## config.mk

```make
export PLATFORM = asap7
export DESIGN_NAME = mem_arbiter
export DESIGN_NICKNAME = d
export VERILOG_FILES = /design/src/rtl/mem_arbiter.sv
export SDC_FILE = /design/constraint.sdc
export NUM_CORES = 1
export LEC_CHECK = 0
export BUFFER_PORTS_ARGS = -buffer_cell BUFx2_ASAP7_75t_R
export CAP_MARGIN = 20
export CORE_UTILIZATION = 35
export CORNER = TC
export DETAILED_ROUTE_END_ITERATION = 6
export MAX_ROUTING_LAYER = M5
export REMOVE_ABC_BUFFERS = 1
export SYNTH_ARGS = -nofsm -noshare
export SYNTH_HDL_FRONTEND = slang
export SYNTH_SLANG_ARGS = --single-unit
```

## constraint.sdc

```tcl
# times in ps, capacitances in fF
create_clock -name clk -period 267 [get_ports clk]
set_input_delay 0 -clock clk [delete_from_list [all_inputs] [get_ports clk]]
set_output_delay 0 -clock clk [all_outputs]
set_load 0.5 [all_outputs]
```

## src/rtl/mem_arbiter.sv

```systemverilog
// Two-port memory arbiter: fetch and data requesters share one memory bus.
// Ties alternate between requesters, and stalled transactions are aborted by a wait counter.
module mem_arbiter #(
  parameter int unsigned TIMEOUT_CYCLES = 255
) (
  input  logic        clk,
  input  logic        reset,
  input  logic        i_valid,
  input  logic [31:0] i_addr,
  output logic        i_ready,
  output logic [31:0] i_rdata,
  input  logic        d_valid,
  input  logic [31:0] d_addr,
  input  logic [31:0] d_wdata,
  input  logic [3:0]  d_wstrb,
  output logic        d_ready,
  output logic [31:0] d_rdata,
  output logic        mem_valid,
  output logic        mem_instr,
  output logic [31:0] mem_addr,
  output logic [31:0] mem_wdata,
  output logic [3:0]  mem_wstrb,
  input  logic        mem_ready,
  input  logic [31:0] mem_rdata,
  output logic        timeout
);

  typedef enum logic [1:0] {
    IDLE,
    GNT_I,
    GNT_D,
    RESP
  } state_t;

  // The counter sits at LIMIT during the last cycle a grant may wait before it is aborted.
  localparam logic [15:0] WAIT_LIMIT = 16'(TIMEOUT_CYCLES - 1);

  state_t      state, state_d;
  logic        last_grant_data, last_grant_data_d;
  logic [15:0] wait_cnt, wait_cnt_d;
  logic        mem_valid_d, mem_instr_d;
  logic [31:0] mem_addr_d, mem_wdata_d;
  logic [3:0]  mem_wstrb_d;
  logic        i_ready_d, d_ready_d;
  logic [31:0] i_rdata_d, d_rdata_d;
  logic        timeout_d;

  // State and every output are registered; all next values are computed below.
  always_ff @(posedge clk) begin
    if (reset) begin
      state           <= IDLE;
      last_grant_data <= 1'b1;
      wait_cnt        <= '0;
      mem_valid       <= 1'b0;
      mem_instr       <= 1'b0;
      mem_addr        <= '0;
      mem_wdata       <= '0;
      mem_wstrb       <= '0;
      i_ready         <= 1'b0;
      d_ready         <= 1'b0;
      i_rdata         <= '0;
      d_rdata         <= '0;
      timeout         <= 1'b0;
    end else begin
      state           <= state_d;
      last_grant_data <= last_grant_data_d;
      wait_cnt        <= wait_cnt_d;
      mem_valid       <= mem_valid_d;
      mem_instr       <= mem_instr_d;
      mem_addr        <= mem_addr_d;
      mem_wdata       <= mem_wdata_d;
      mem_wstrb       <= mem_wstrb_d;
      i_ready         <= i_ready_d;
      d_ready         <= d_ready_d;
      i_rdata         <= i_rdata_d;
      d_rdata         <= d_rdata_d;
      timeout         <= timeout_d;
    end
  end

  always_comb begin
    state_d           = state;
    last_grant_data_d = last_grant_data;
    wait_cnt_d        = wait_cnt;
    mem_valid_d       = mem_valid;
    mem_instr_d       = mem_instr;
    mem_addr_d        = mem_addr;
    mem_wdata_d       = mem_wdata;
    mem_wstrb_d       = mem_wstrb;
    i_ready_d         = 1'b0;
    d_ready_d         = 1'b0;
    i_rdata_d         = i_rdata;
    d_rdata_d         = d_rdata;
    timeout_d         = timeout;

    case (state)
      IDLE: begin
        // On a tie the fetch side wins only if data was served last.
        if (i_valid && (!d_valid || last_grant_data)) begin
          state_d     = GNT_I;
          mem_valid_d = 1'b1;
          mem_instr_d = 1'b1;
          mem_addr_d  = i_addr;
          mem_wdata_d = '0;
          mem_wstrb_d = '0;
          wait_cnt_d  = '0;
        end else if (d_valid) begin
          state_d     = GNT_D;
          mem_valid_d = 1'b1;
          mem_instr_d = 1'b0;
          mem_addr_d  = d_addr;
          mem_wdata_d = d_wdata;
          mem_wstrb_d = d_wstrb;
          wait_cnt_d  = '0;
        end
      end

      GNT_I, GNT_D: begin
        // A completion arriving on the limit edge still counts as a normal completion.
        if (mem_ready) begin
          state_d     = RESP;
          mem_valid_d = 1'b0;
          if (state == GNT_I) begin
            i_ready_d         = 1'b1;
            i_rdata_d         = mem_rdata;
            last_grant_data_d = 1'b0;
          end else begin
            d_ready_d         = 1'b1;
            d_rdata_d         = mem_rdata;
            last_grant_data_d = 1'b1;
          end
        end else if (wait_cnt == WAIT_LIMIT) begin
          state_d     = RESP;
          mem_valid_d = 1'b0;
          timeout_d   = 1'b1;
          if (state == GNT_I) begin
            i_ready_d         = 1'b1;
            i_rdata_d         = '0;
            last_grant_data_d = 1'b0;
          end else begin
            d_ready_d         = 1'b1;
            d_rdata_d         = '0;
            last_grant_data_d = 1'b1;
          end
        end else begin
          wait_cnt_d = wait_cnt + 16'd1;
        end
      end

      RESP: begin
        state_d = IDLE;
      end

      default: begin
        state_d = IDLE;
      end
    endcase
  end

endmodule

```

==> run_results.csv, run 1 <==
group,metric,value,unit
clocking,h-tree-depth,4,
die,die_outline_area,342,sq um
die,fp.coreArea,266,sq um
placement,place_hpwl,1840,microns
clocking,cts_buffer_depth,2,
worst_setup_path,worst_ep_required_time,343,ps
sta,unrepaired_setup_endpoints_after_global_routing,"true",
logic_synthesis,yosys.cell_types.count,29,
die,die_w,18.5,microns
logic_synthesis,yosys.area_share.adder,0,
clocking,clkLatencyLatePin,85,ps
outcome,violations,"negative setup slack",
logic_synthesis,simple_gate_area_share_of_the_yosys_netlist,0.150,
worst_setup_path,start_kind,"flop",
layout,final_core_util,0.607,
pwr,clockPowerShare,0.381,
die,die_height,18.5,microns
pwr,combinationalPowerShare,0.228,
logic_synthesis,syn_area,95.2,sq um
pwr,switching_share,0.275,
grt,grt_pass1_wl,4200,microns
die,pin_count,274,
die,initial_utilization,0.358,
pwr,p_leak,0.157,uW
clocking,tritoncts.num_buffers,17,
layout,antenna-diode-count,0,
layout,fillCellCount,1204,
pwr,cellInternalPower,1440,uW
layout,instances_no_fill,1591,
detailed_routing,route.vias.total,9920,
detailed_routing,initialDrtViolationCount,208,
logic_synthesis,yosysWarnings,1,
placement,portBuffers,273,
logic_synthesis,top_cells_by_area_in_the_synthesized_netlist,"DFFHQNx1_ASAP7_75t_R 48%, AO32x1_ASAP7_75t_R 8.2%, AND2x2_ASAP7_75t_R 7.1%, INVx1_ASAP7_75t_R 6.7%, OAI22x1_ASAP7_75t_R 4.9%",
logic_synthesis,synthesis.area_per_instance,0.131,sq um
worst_setup_path,worst-setup-path-type,"flop to flop",
clocking,tritoncts_clock_tree,"done",
clocking,cts.sink_count,156,
sta,report.final.slew_viol_count,0,
die,num_rows,60,
pwr,seqPwrFrac,0.391,
logic_synthesis,synth_comb_area_leader,"compound AO/OA/AOI/OAI gates",
detailed_routing,postRouteAntennaNets,0,
detailed_routing,totalWireLength,3100,microns
sta,fin_worst_skew,7.24,ps
detailed_routing,route.m3.wl,1560,microns
logic_synthesis,synth-xor-area-share,0.00352,
worst_setup_path,cp_max_fo,3,
placement,routabilityCongestion,0.611,
grt,grt_max_degree,65,
pwr,switching_power,544,uW
flow_run,cap_viol_max_count,0,
layout,multi_input_area,39.4,sq um
detailed_routing,detailroute.wirelength.m4,266,microns
hold_path,type_of_the_worst_min_delay_path,"input pin to flop",
sta,final_critical_path_required_period,284,ps
logic_synthesis,yosys.area.top_type_share,0.478,
logic_synthesis,synth_ff_type,"DFFHQNx1_ASAP7_75t_R",
layout,ff_latch_area,45.5,sq um
sta,final_hold_violation_count,0,
sta,worstMarginPinSlew,213,ps
worst_setup_path,rrSetupSlack,-17,ps
sta,setup_viol_count_final,56,
logic_synthesis,synth_area_leader_cell,"DFFHQNx1_ASAP7_75t_R",
logic_synthesis,yosys.cell_count.top_type,"DFFHQNx1_ASAP7_75t_R",
layout,drive_gt1_frac,0.615,
detailed_routing,drt_first_pass_iters,4,
layout,design.final.nets,1595,
detailed_routing,wl_m2,1080,microns
pwr,p_per_area,12300,nW/um^2
logic_synthesis,seq_total_area_yosys,0.478,
grt,overall_track_demand_over_capacity_in_global_routing,0.123,
logic_synthesis,postSynthRegisterBits,156,
sta,slew-limit-headroom,0.335,
layout,areaGrowthSynthToFinish,69.7,%
detailed_routing,viasPerCell,6.24,
logic_synthesis,synth_compound_area_frac,0.255,
logic_synthesis,synthCells,727,
grt,first_global_vias,8500,
worst_setup_path,cp-end-kind,"flop",
grt,global_route.overflow_total,0,
pwr,vdd_drop_max,6560,uV
logic_synthesis,synthArstFlopShare,0,
sta,period_share,1.06,
clocking,cts_root_buf,"BUFx4_ASAP7_75t_R",
clocking,clkTransAtPathRegs,20,ps
worst_setup_path,worst-endpoint-arrival,360,ps
detailed_routing,wire_per_inst,1.95,microns
logic_synthesis,synth_commonest_cells,"156 x DFFHQNx1_ASAP7_75t_R, 145 x INVx1_ASAP7_75t_R, 77 x AND2x2_ASAP7_75t_R, 67 x AO32x1_ASAP7_75t_R, 49 x AO21x1_ASAP7_75t_R",
sta,fin_ws,-17.0,ps
outcome,outcome,"finished, violations left",
sta,achievable-frequency,3520,MHz
placement,placed_cells,1123,
detailed_routing,route.detailed.drc,0,
-- through the flow --
step	setup WS, ps	hold WS, ps	setup TNS, ps	total power, uW	instance area (sq um)
after floorplan	-175	-5.29	-8672	967	90.7
after global placement	-24.0	26.9	-778	1110	120
after detailed placement	-27.6	27.3	-992	1120	120
after CTS	-14.4	-46.0	-837	1930	147
after global routing	-22.8	0.185	-814	2030	161
final	-17.0	2.40	-236	1980	161
-- worst max-delay path, cell delays in order (launching register included) --
cell                  delay (ps)
DFFHQNx1_ASAP7_75t_R          59
OR4x1_ASAP7_75t_R             42
OR4x2_ASAP7_75t_R             52
OR3x1_ASAP7_75t_R             34
BUFx3_ASAP7_75t_R             22
OA21x2_ASAP7_75t_R            23
OR3x1_ASAP7_75t_R             26
AND3x1_ASAP7_75t_R            17
-- cell type report --
cell class,count,area share
flip-flops and latches,156,0.282
multi-input cells,371,0.244
repair buffers,767,0.365
clock buffers,21,0.0302
well taps,120,0.0217
clock inverters,11,0.0175
inverters,145,0.0393
-- cell usage in the layout (no fill, tap or decap), types with 2 or more instances in the layout --
cell type	synthesis	routed
AND2x2_ASAP7_75t_R	77	74
AND2x4_ASAP7_75t_R	1	5
INVx6_ASAP7_75t_R	0	2
INVx8_ASAP7_75t_R	0	2
BUFx6f_ASAP7_75t_R	4	18
OA21x2_ASAP7_75t_R	4	4
OA211x2_ASAP7_75t_R	5	5
AND3x1_ASAP7_75t_R	11	10
OAI22x1_ASAP7_75t_R	32	32
CKINVDCx6p67_ASAP7_75t_R	0	2
BUFx24_ASAP7_75t_R	0	3
OR2x2_ASAP7_75t_R	5	5
AOI21x1_ASAP7_75t_R	10	10
NAND2x1_ASAP7_75t_R	42	42
INVx1_ASAP7_75t_R	145	145
AO21x2_ASAP7_75t_R	0	5
AND4x1_ASAP7_75t_R	4	3
AO32x1_ASAP7_75t_R	67	67
CKINVDCx8_ASAP7_75t_R	0	2
OAI21x1_ASAP7_75t_R	8	8
BUFx10_ASAP7_75t_R	0	17
OR2x4_ASAP7_75t_R	3	2
NOR2x1_ASAP7_75t_R	4	4
BUFx3_ASAP7_75t_R	4	57
BUFx12f_ASAP7_75t_R	0	5
BUFx2_ASAP7_75t_R	47	687
CKINVDCx5p33_ASAP7_75t_R	0	3
AO22x1_ASAP7_75t_R	32	32
OR4x1_ASAP7_75t_R	2	2
OR3x1_ASAP7_75t_R	9	9
AO21x1_ASAP7_75t_R	49	44
DFFHQNx1_ASAP7_75t_R	156	156
-- power groups by stage --
stage               Clock, uW  Sequential, uW  Combinational (uW)
floorplan                   0             800                 167
global placement            0             800                 315
detailed placement          0             801                 315
CTS                       764             775                 387
global route              784             776                 471
finish                    756             775                 452
-- final timing paths --
| path | end | start | cells past startpoint |
|---|---|---|---|
| worst max register to register | wait_cnt[14] | wait_cnt[4] | 7 |
| worst max-delay path | wait_cnt[14] | wait_cnt[4] | 7 |
| worst min-delay path | timeout | mem_ready | 6 |
| worst min register to register | d_rdata[19] | d_rdata[19] | 2 |
-- kinds of logic after synthesis --
group	after synthesis
buffers and inverters	201
XOR/XNOR	2
AND/OR/NAND/NOR	160
AO/OA/AOI/OAI	208
flip-flops	156
-- sequential cells by signal, indices dropped and copies added (netlist names) --
| name | count |
|---|---|
| d_rdata | 32 |
| d_ready | 1 |
| i_rdata | 32 |
| i_ready | 1 |
| last_grant_data | 1 |
| mem_addr | 32 |
| mem_instr | 1 |
| mem_valid | 1 |
| mem_wdata | 32 |
| mem_wstrb | 4 |
| state | 2 |
| timeout | 1 |
| wait_cnt | 16 |
-- per-layer routing --
metal  vias up  global-route usage  share of wire
M7           -                   -              0
M6           0                   -              0
M5           0              0.0365          0.062
M4         207              0.0315          0.086
M3         665               0.189           0.50
M2        5147               0.204           0.35
M1        3901                   -              -
-- what timing repair did --
action | CTS | global route
cloned | 3 | 4
gates resized for setup | 23 | 21
endpoints found under the setup margin | 75 | 148
hold buffers | 236 | 179
setup buffers | 9 | 5
endpoints found under the hold margin | 149 | 98
pin swaps | 15 | 10
No activity file was read; power rests on OpenSTA's default activity.
==> run 2, diff against run 1 <==
==> constraint.sdc (replaced) <==
# times in ps, capacitances in fF
create_clock -name clk -period 280 [get_ports clk]
set_input_delay 0 -clock clk [delete_from_list [all_inputs] [get_ports clk]]
set_output_delay 0 -clock clk [all_outputs]
set_load 0.5 [all_outputs]
==> run_results.csv, run 2 (same netlist as run 1, synthesis figures left out) <==
group,metric,value,unit
clocking,tritoncts_clock_tree,"done",
clocking,cts_buffer_depth,2,
sta,unrepaired_setup_endpoints_after_global_routing,"true",
worst_setup_path,start_kind,"flop",
pwr,p_leak,0.152,uW
detailed_routing,route.vias.total,9724,
die,pin_count,274,
grt,grt_max_degree,68,
detailed_routing,viasPerCell,6.17,
worst_setup_path,worst-setup-path-type,"flop to flop",
worst_setup_path,worst_ep_required_time,348,ps
clocking,h-tree-depth,4,
pwr,vdd_drop_max,6030,uV
sta,tns,-6.97,ps
worst_setup_path,worst-endpoint-arrival,351,ps
clocking,clkLatencyLatePin,84,ps
clocking,tritoncts.num_buffers,17,
placement,portBuffers,273,
hold_path,worstHoldPathCells,6,
sta,final_critical_path_required_period,283,ps
outcome,outcome,"finished, violations left",
sta,worstMarginPinSlew,193,ps
sta,fin_ws,-3.07,ps
worst_setup_path,crit-reg2reg-capture,"wait_cnt[15]",
layout,multi_input_area,39.1,sq um
grt,global_route.overflow_total,0,
detailed_routing,drt_first_pass_iters,4,
sta,slew-limit-headroom,0.397,
clocking,cts_root_buf,"BUFx4_ASAP7_75t_R",
sta,setup_viol_count_final,4,
detailed_routing,route.detailed.drc,0,
die,fp.coreArea,266,sq um
hold_path,hold_endpoint,"timeout",
flow_run,cap_viol_max_count,0,
layout,design.final.nets,1581,
grt,first_global_vias,8204,
die,initial_utilization,0.358,
worst_setup_path,cp_max_fo,2,
die,die_outline_area,342,sq um
placement,place_hpwl,1780,microns
layout,areaGrowthSynthToFinish,65.8,%
detailed_routing,initialDrtViolationCount,183,
die,die_height,18.5,microns
clocking,cts.sink_count,156,
layout,fillCellCount,1279,
hold_path,hold_path.startpoint,"mem_ready",
worst_setup_path,origin_of_the_critical_flop_to_flop_path,"wait_cnt[0]",
sta,report.final.slew_viol_count,0,
detailed_routing,wire_per_inst,1.90,microns
grt,grt_pass1_wl,4100,microns
worst_setup_path,rr_worst_depth,7,
detailed_routing,totalWireLength,3000,microns
pwr,p_per_area,11300,nW/um^2
sta,fin_worst_skew,5.51,ps
sta,hold-worst-slack,1.72,ps
die,num_rows,60,
outcome,violations,"negative setup slack",
placement,routabilityCongestion,0.610,
layout,antenna-diode-count,0,
layout,mostFrequentLayoutCells,"693 x BUFx2_ASAP7_75t_R, 156 x DFFHQNx1_ASAP7_75t_R, 145 x INVx1_ASAP7_75t_R",
sta,final_hold_violation_count,0,
detailed_routing,postRouteAntennaNets,0,
hold_path,type_of_the_worst_min_delay_path,"input pin to flop",
grt,overall_track_demand_over_capacity_in_global_routing,0.120,
sta,period_share,1.01,
sta,achievable-frequency,3530,MHz
layout,commonest_non_fill_non_tap_cell_in_the_layout,"BUFx2_ASAP7_75t_R",
layout,ff_latch_area,45.5,sq um
layout,drive_gt1_frac,0.609,
clocking,clkTransAtPathRegs,17,ps
die,die_w,18.5,microns
worst_setup_path,rrSetupSlack,-3,ps
worst_setup_path,cp-startpoint,"wait_cnt[0]",
worst_setup_path,cp-end-kind,"flop",
run 2: changes by cell type in the layout (fill, tap and decap cells not counted), sizes merged:
cell	before	now
BUF	788	773
AND2	79	78
CKINVDC	7	5
INV	149	153
run 2: worst max path at each step:
| stage | cells after the start | slack [ps] | end |
|---|---|---|---|
| floorplan | 6 | -162 | state[1] |
| global placement | 7 | -10 | state[1] |
| detailed placement | 6 | -12 | d_rdata[23] |
| CTS | 7 | -0.03 | state[1] |
| global route | 7 | -8 | wait_cnt[15] |
| finish | 7 | -3 | wait_cnt[15] |
run 2: power breakdown:
group	switching [uW]	internal, uW	leakage (uW)
combinational	182	236	0.109
sequential	15.9	724	0.0346
clock	307	321	0.00770
run 2: cell type report:
type	instances	area share
well taps	120	0.0222
inverters	145	0.0402
clock buffers	19	0.0246
repair buffers	754	0.361
multi-input cells	370	0.248
flip-flops and latches	156	0.288
clock inverters	13	0.0161
run 2: repair_timing:
action / 4_1_cts / 5_1_grt
resized for setup: 7 / 7
endpoints found under the hold margin: 149 / 97
hold buffers: 233 / 187
cloned: 1 / 0
setup buffers: 5 / 7
pin swaps: 7 / 6
setup endpoints to repair: 68 / 51
run 2: per-stage QoR:
| stage | total power (uW) | utilization | std cells | worst slack [ps] | area [sq um] |
|---|---|---|---|---|---|
| detailed placement | 1060 | 0.447 | 1112 | -11.7 | 119 |
| global route | 1830 | 0.593 | 1577 | -8.40 | 158 |
| finish | 1790 | 0.593 | 1577 | -3.07 | 158 |
| global placement | 1060 | 0.447 | 1112 | -10.4 | 119 |
| floorplan | 922 | - | 671 | -162 | 90.7 |
| CTS | 1730 | 0.539 | 1383 | -0.0332 | 143 |
run 2: per-layer routing:
metal,global-route usage,vias up,wire length [microns]
M4,0.0310,198,276
M3,0.182,646,1510
M7,-,-,0
M1,-,3872,-
M5,0.0385,0,188
M6,-,0,0
M2,0.202,5008,1030
run 2: worst max-delay path: stages, from the launching register on:
cell and delay [ps]:
DFFHQNx1_ASAP7_75t_R 55, BUFx3_ASAP7_75t_R 23, OR2x2_ASAP7_75t_R 24, OR4x2_ASAP7_75t_R 50, OR3x1_ASAP7_75t_R 35, OR3x1_ASAP7_75t_R 36, OR3x1_ASAP7_75t_R 31, AOI21x1_ASAP7_75t_R 12
==> run 3, diff against run 2 <==
--- a/config.mk
+++ b/config.mk
@@ -5,6 +5,7 @@
 export SDC_FILE = /design/constraint.sdc
 export NUM_CORES = 1
 export LEC_CHECK = 0
+export ABC_AREA = 1
 export BUFFER_PORTS_ARGS = -buffer_cell BUFx2_ASAP7_75t_R
 export CAP_MARGIN = 20
 export CORE_UTILIZATION = 35
==> run_results.csv, run 3 <==
group,metric,value,unit
placement,place_hpwl,2030,microns
sta,fin_ws,8.12,ps
clocking,cts_root_buf,"BUFx4_ASAP7_75t_R",
logic_synthesis,yosysWarnings,1,
worst_setup_path,crit-reg2reg-capture,"wait_cnt[15]",
logic_synthesis,yosys.area.top_type_share,0.409,
layout,design.final.nets,1855,
detailed_routing,detailroute.wirelength.m4,367,microns
logic_synthesis,postSynthRegisterBits,156,
worst_setup_path,origin_of_the_critical_flop_to_flop_path,"wait_cnt[0]",
layout,mostFrequentLayoutCells,"793 x BUFx2_ASAP7_75t_R, 212 x INVx1_ASAP7_75t_R, 156 x DFFHQNx1_ASAP7_75t_R",
logic_synthesis,yosys.cell_count.top_type,"INVx1_ASAP7_75t_R",
logic_synthesis,simple_gate_area_share_of_the_yosys_netlist,0.173,
grt,first_global_vias,9629,
worst_setup_path,worst-setup-path-type,"flop to flop",
logic_synthesis,synthCells,925,
logic_synthesis,yosys.area_share.adder,0,
clocking,cts.sink_count,156,
flow_run,cap_viol_max_count,0,
logic_synthesis,synth_commonest_cells,"212 x INVx1_ASAP7_75t_R, 156 x DFFHQNx1_ASAP7_75t_R, 85 x AOI21x1_ASAP7_75t_R, 76 x OAI21x1_ASAP7_75t_R, 68 x AO32x1_ASAP7_75t_R",
pwr,vdd_drop_max,6120,uV
die,die_height,19.8,microns
logic_synthesis,top_cells_by_area_in_the_synthesized_netlist,"DFFHQNx1_ASAP7_75t_R 41%, AOI21x1_ASAP7_75t_R 8.9%, INVx1_ASAP7_75t_R 8.3%, OAI21x1_ASAP7_75t_R 8.0%, AO32x1_ASAP7_75t_R 7.1%",
logic_synthesis,seq_total_area_yosys,0.409,
grt,grt_max_degree,51,
layout,ff_latch_area,45.5,sq um
sta,final_critical_path_required_period,272,ps
layout,multi_input_area,50.7,sq um
layout,drive_gt1_frac,0.544,
placement,routabilityCongestion,0.614,
sta,hold-worst-slack,3.99,ps
worst_setup_path,worst-endpoint-arrival,343,ps
pwr,power.total,2570,uW
worst_setup_path,start_kind,"flop",
worst_setup_path,rrSetupSlack,8,ps
detailed_routing,route.m3.wl,1750,microns
sta,report.final.slew_viol_count,0,
die,die_w,19.8,microns
die,die_outline_area,393,sq um
grt,grt_pass1_wl,4650,microns
detailed_routing,drt_first_pass_iters,4,
detailed_routing,route.vias.total,11400,
sta,setup_viol_count_final,0,
detailed_routing,route.detailed.drc,0,
sta,fin_worst_skew,5.39,ps
hold_path,hold_endpoint,"i_rdata[30]",
sta,final_hold_violation_count,0,
detailed_routing,totalWireLength,3470,microns
pwr,p_leak,0.168,uW
worst_setup_path,cp_max_fo,5,
grt,overall_track_demand_over_capacity_in_global_routing,0.120,
detailed_routing,viasPerCell,6.14,
logic_synthesis,yosys.cell_types.count,29,
detailed_routing,wl_m2,1160,microns
hold_path,worstHoldPathCells,7,
placement,portBuffers,273,
die,fp.coreArea,312,sq um
detailed_routing,initialDrtViolationCount,189,
worst_setup_path,cp-end-kind,"flop",
worst_setup_path,worstPathCellList,"NOR2x1 > NAND2x1 > NOR2x1 > NAND2x1 > OR2x2 > OAI21x1 > AOI21x1",
die,initial_utilization,0.357,
pwr,p_per_area,14400,nW/um^2
worst_setup_path,rr_worst_depth,7,
clocking,clkLatencyLatePin,86,ps
worst_setup_path,cp.buffers_inverters,0,
die,num_rows,65,
logic_synthesis,syn_area,111,sq um
logic_synthesis,synth_comb_area_leader,"compound AO/OA/AOI/OAI gates",
detailed_routing,wire_per_inst,1.87,microns
clocking,h-tree-depth,4,
layout,antenna-diode-count,0,
placement,placement.setup.worst_slack,-0.346,ps
detailed_routing,postRouteAntennaNets,0,
logic_synthesis,synthesis.area_per_instance,0.120,sq um
sta,worstMarginPinSlew,132,ps
outcome,outcome,"complete, no violations",
logic_synthesis,synth-xor-area-share,0.00733,
clocking,clkTransAtPathRegs,19,ps
logic_synthesis,synth_ff_type,"DFFHQNx1_ASAP7_75t_R",
sta,achievable-frequency,3680,MHz
die,pin_count,274,
sta,slew-limit-headroom,0.586,
detailed_routing,topRoutingLayerUsed,"M5",
clocking,cts_buffer_depth,2,
layout,areaGrowthSynthToFinish,60.9,%
grt,global_route.overflow_total,0,
worst_setup_path,worst_ep_required_time,351,ps
clocking,tritoncts_clock_tree,"done",
worst_setup_path,crit_family,"simple AND/OR/NAND/NOR gates",
layout,commonest_non_fill_non_tap_cell_in_the_layout,"BUFx2_ASAP7_75t_R",
worst_setup_path,critical_path.slowest_cell,"DFFHQNx1_ASAP7_75t_R",
worst_setup_path,slowest_delay,71,ps
logic_synthesis,synth_area_leader_cell,"DFFHQNx1_ASAP7_75t_R",
hold_path,type_of_the_worst_min_delay_path,"input pin to flop",
clocking,tritoncts.num_buffers,17,
logic_synthesis,synth_compound_area_frac,0.274,
sta,unrepaired_setup_endpoints_after_global_routing,"true",
layout,fillCellCount,1429,
hold_path,hold_path.startpoint,"mem_rdata[30]",
sta,period_share,0.971,
logic_synthesis,synthArstFlopShare,0,
==> run 3: changes by cell type after synthesis, sizes merged, moves of 6 or more <==
cell,before,now
OR2,8,34
AO21,49,41
AND3,11,5
AND2,78,13
OAI22,32,0
NOR2,4,35
OAI21,8,76
AO22,32,1
BUF,56,68
AND4,4,15
INV,145,217
AOI21,10,85
OR3,9,54
==> run 3: worst max-delay path by stage <==
stage / cells after the start / start / slack (ps) / endpoint
finish: 7 / wait_cnt[0] / 8 / wait_cnt[15]
global route: 7 / wait_cnt[0] / -5 / wait_cnt[15]
CTS: 6 / state[0] / 1 / i_rdata[18]
detailed placement: 9 / wait_cnt[1] / -0.3 / d_rdata[27]
global placement: 9 / wait_cnt[1] / 2 / i_rdata[27]
floorplan: 8 / wait_cnt[1] / -241 / last_grant_data
==> run 3: timing repair <==
item	4_1_cts	5_1_grt
pin swaps	0	1
resized for setup	2	5
endpoints found under the hold margin	149	82
endpoints found under the setup margin	23	67
setup buffers	2	3
hold buffers	268	253
==> run 3: power by group <==
part / internal, uW / leakage (uW) / total [uW] / switching [uW]
registers: 879 / 0.0346 / 921 / 41.7
logic: 466 / 0.125 / 1030 / 560
clock network: 318 / 0.00764 / 625 / 307
==> run 3: layout make-up <==
cell class              count  area share
well taps                 130      0.0212
flip-flops and latches    156       0.254
clock buffers              18      0.0212
inverters                 217      0.0536
multi-input cells         484       0.283
repair buffers            842       0.352
clock inverters            13      0.0151
==> run 3: cell families (layout without fill, tap and decap cells) <==
group / after synthesis / after routing
AOI/OAI and AO/OA: 272 / 272
xor gates and xnor gates: 5 / 5
buffers and inverters: 285 / 1090
DFF: 156 / 156
and+or+nand+nor: 207 / 207
==> run 3: layer usage <==
| layer | vias up | GRT usage |
|---|---|---|
| M7 | - | - |
| M6 | 0 | - |
| M5 | 0 | 0.0407 |
| M4 | 177 | 0.0422 |
| M3 | 733 | 0.176 |
| M2 | 5930 | 0.194 |
| M1 | 4587 | - |
==> run 3: stage by stage <==
step	setup TNS (ps)	utilization	cell area (sq um)	cells
after detailed placement	-0.967	0.430	134	1303
after global placement	0	0.430	134	1303
after global routing	-11.2	0.574	179	1860
after CTS	0	0.514	160	1604
after floorplan	-20483	-	106	857
final	0	0.574	179	1860
==> run 3: tightest hold or removal path, stage by stage <==
cell and delay [ps]:
BUFx2_ASAP7_75t_R 15, BUFx2_ASAP7_75t_R 17, BUFx2_ASAP7_75t_R 18, INVx1_ASAP7_75t_R 9, BUFx2_ASAP7_75t_R 19, OR3x1_ASAP7_75t_R 16
AOI21x1_ASAP7_75t_R 9
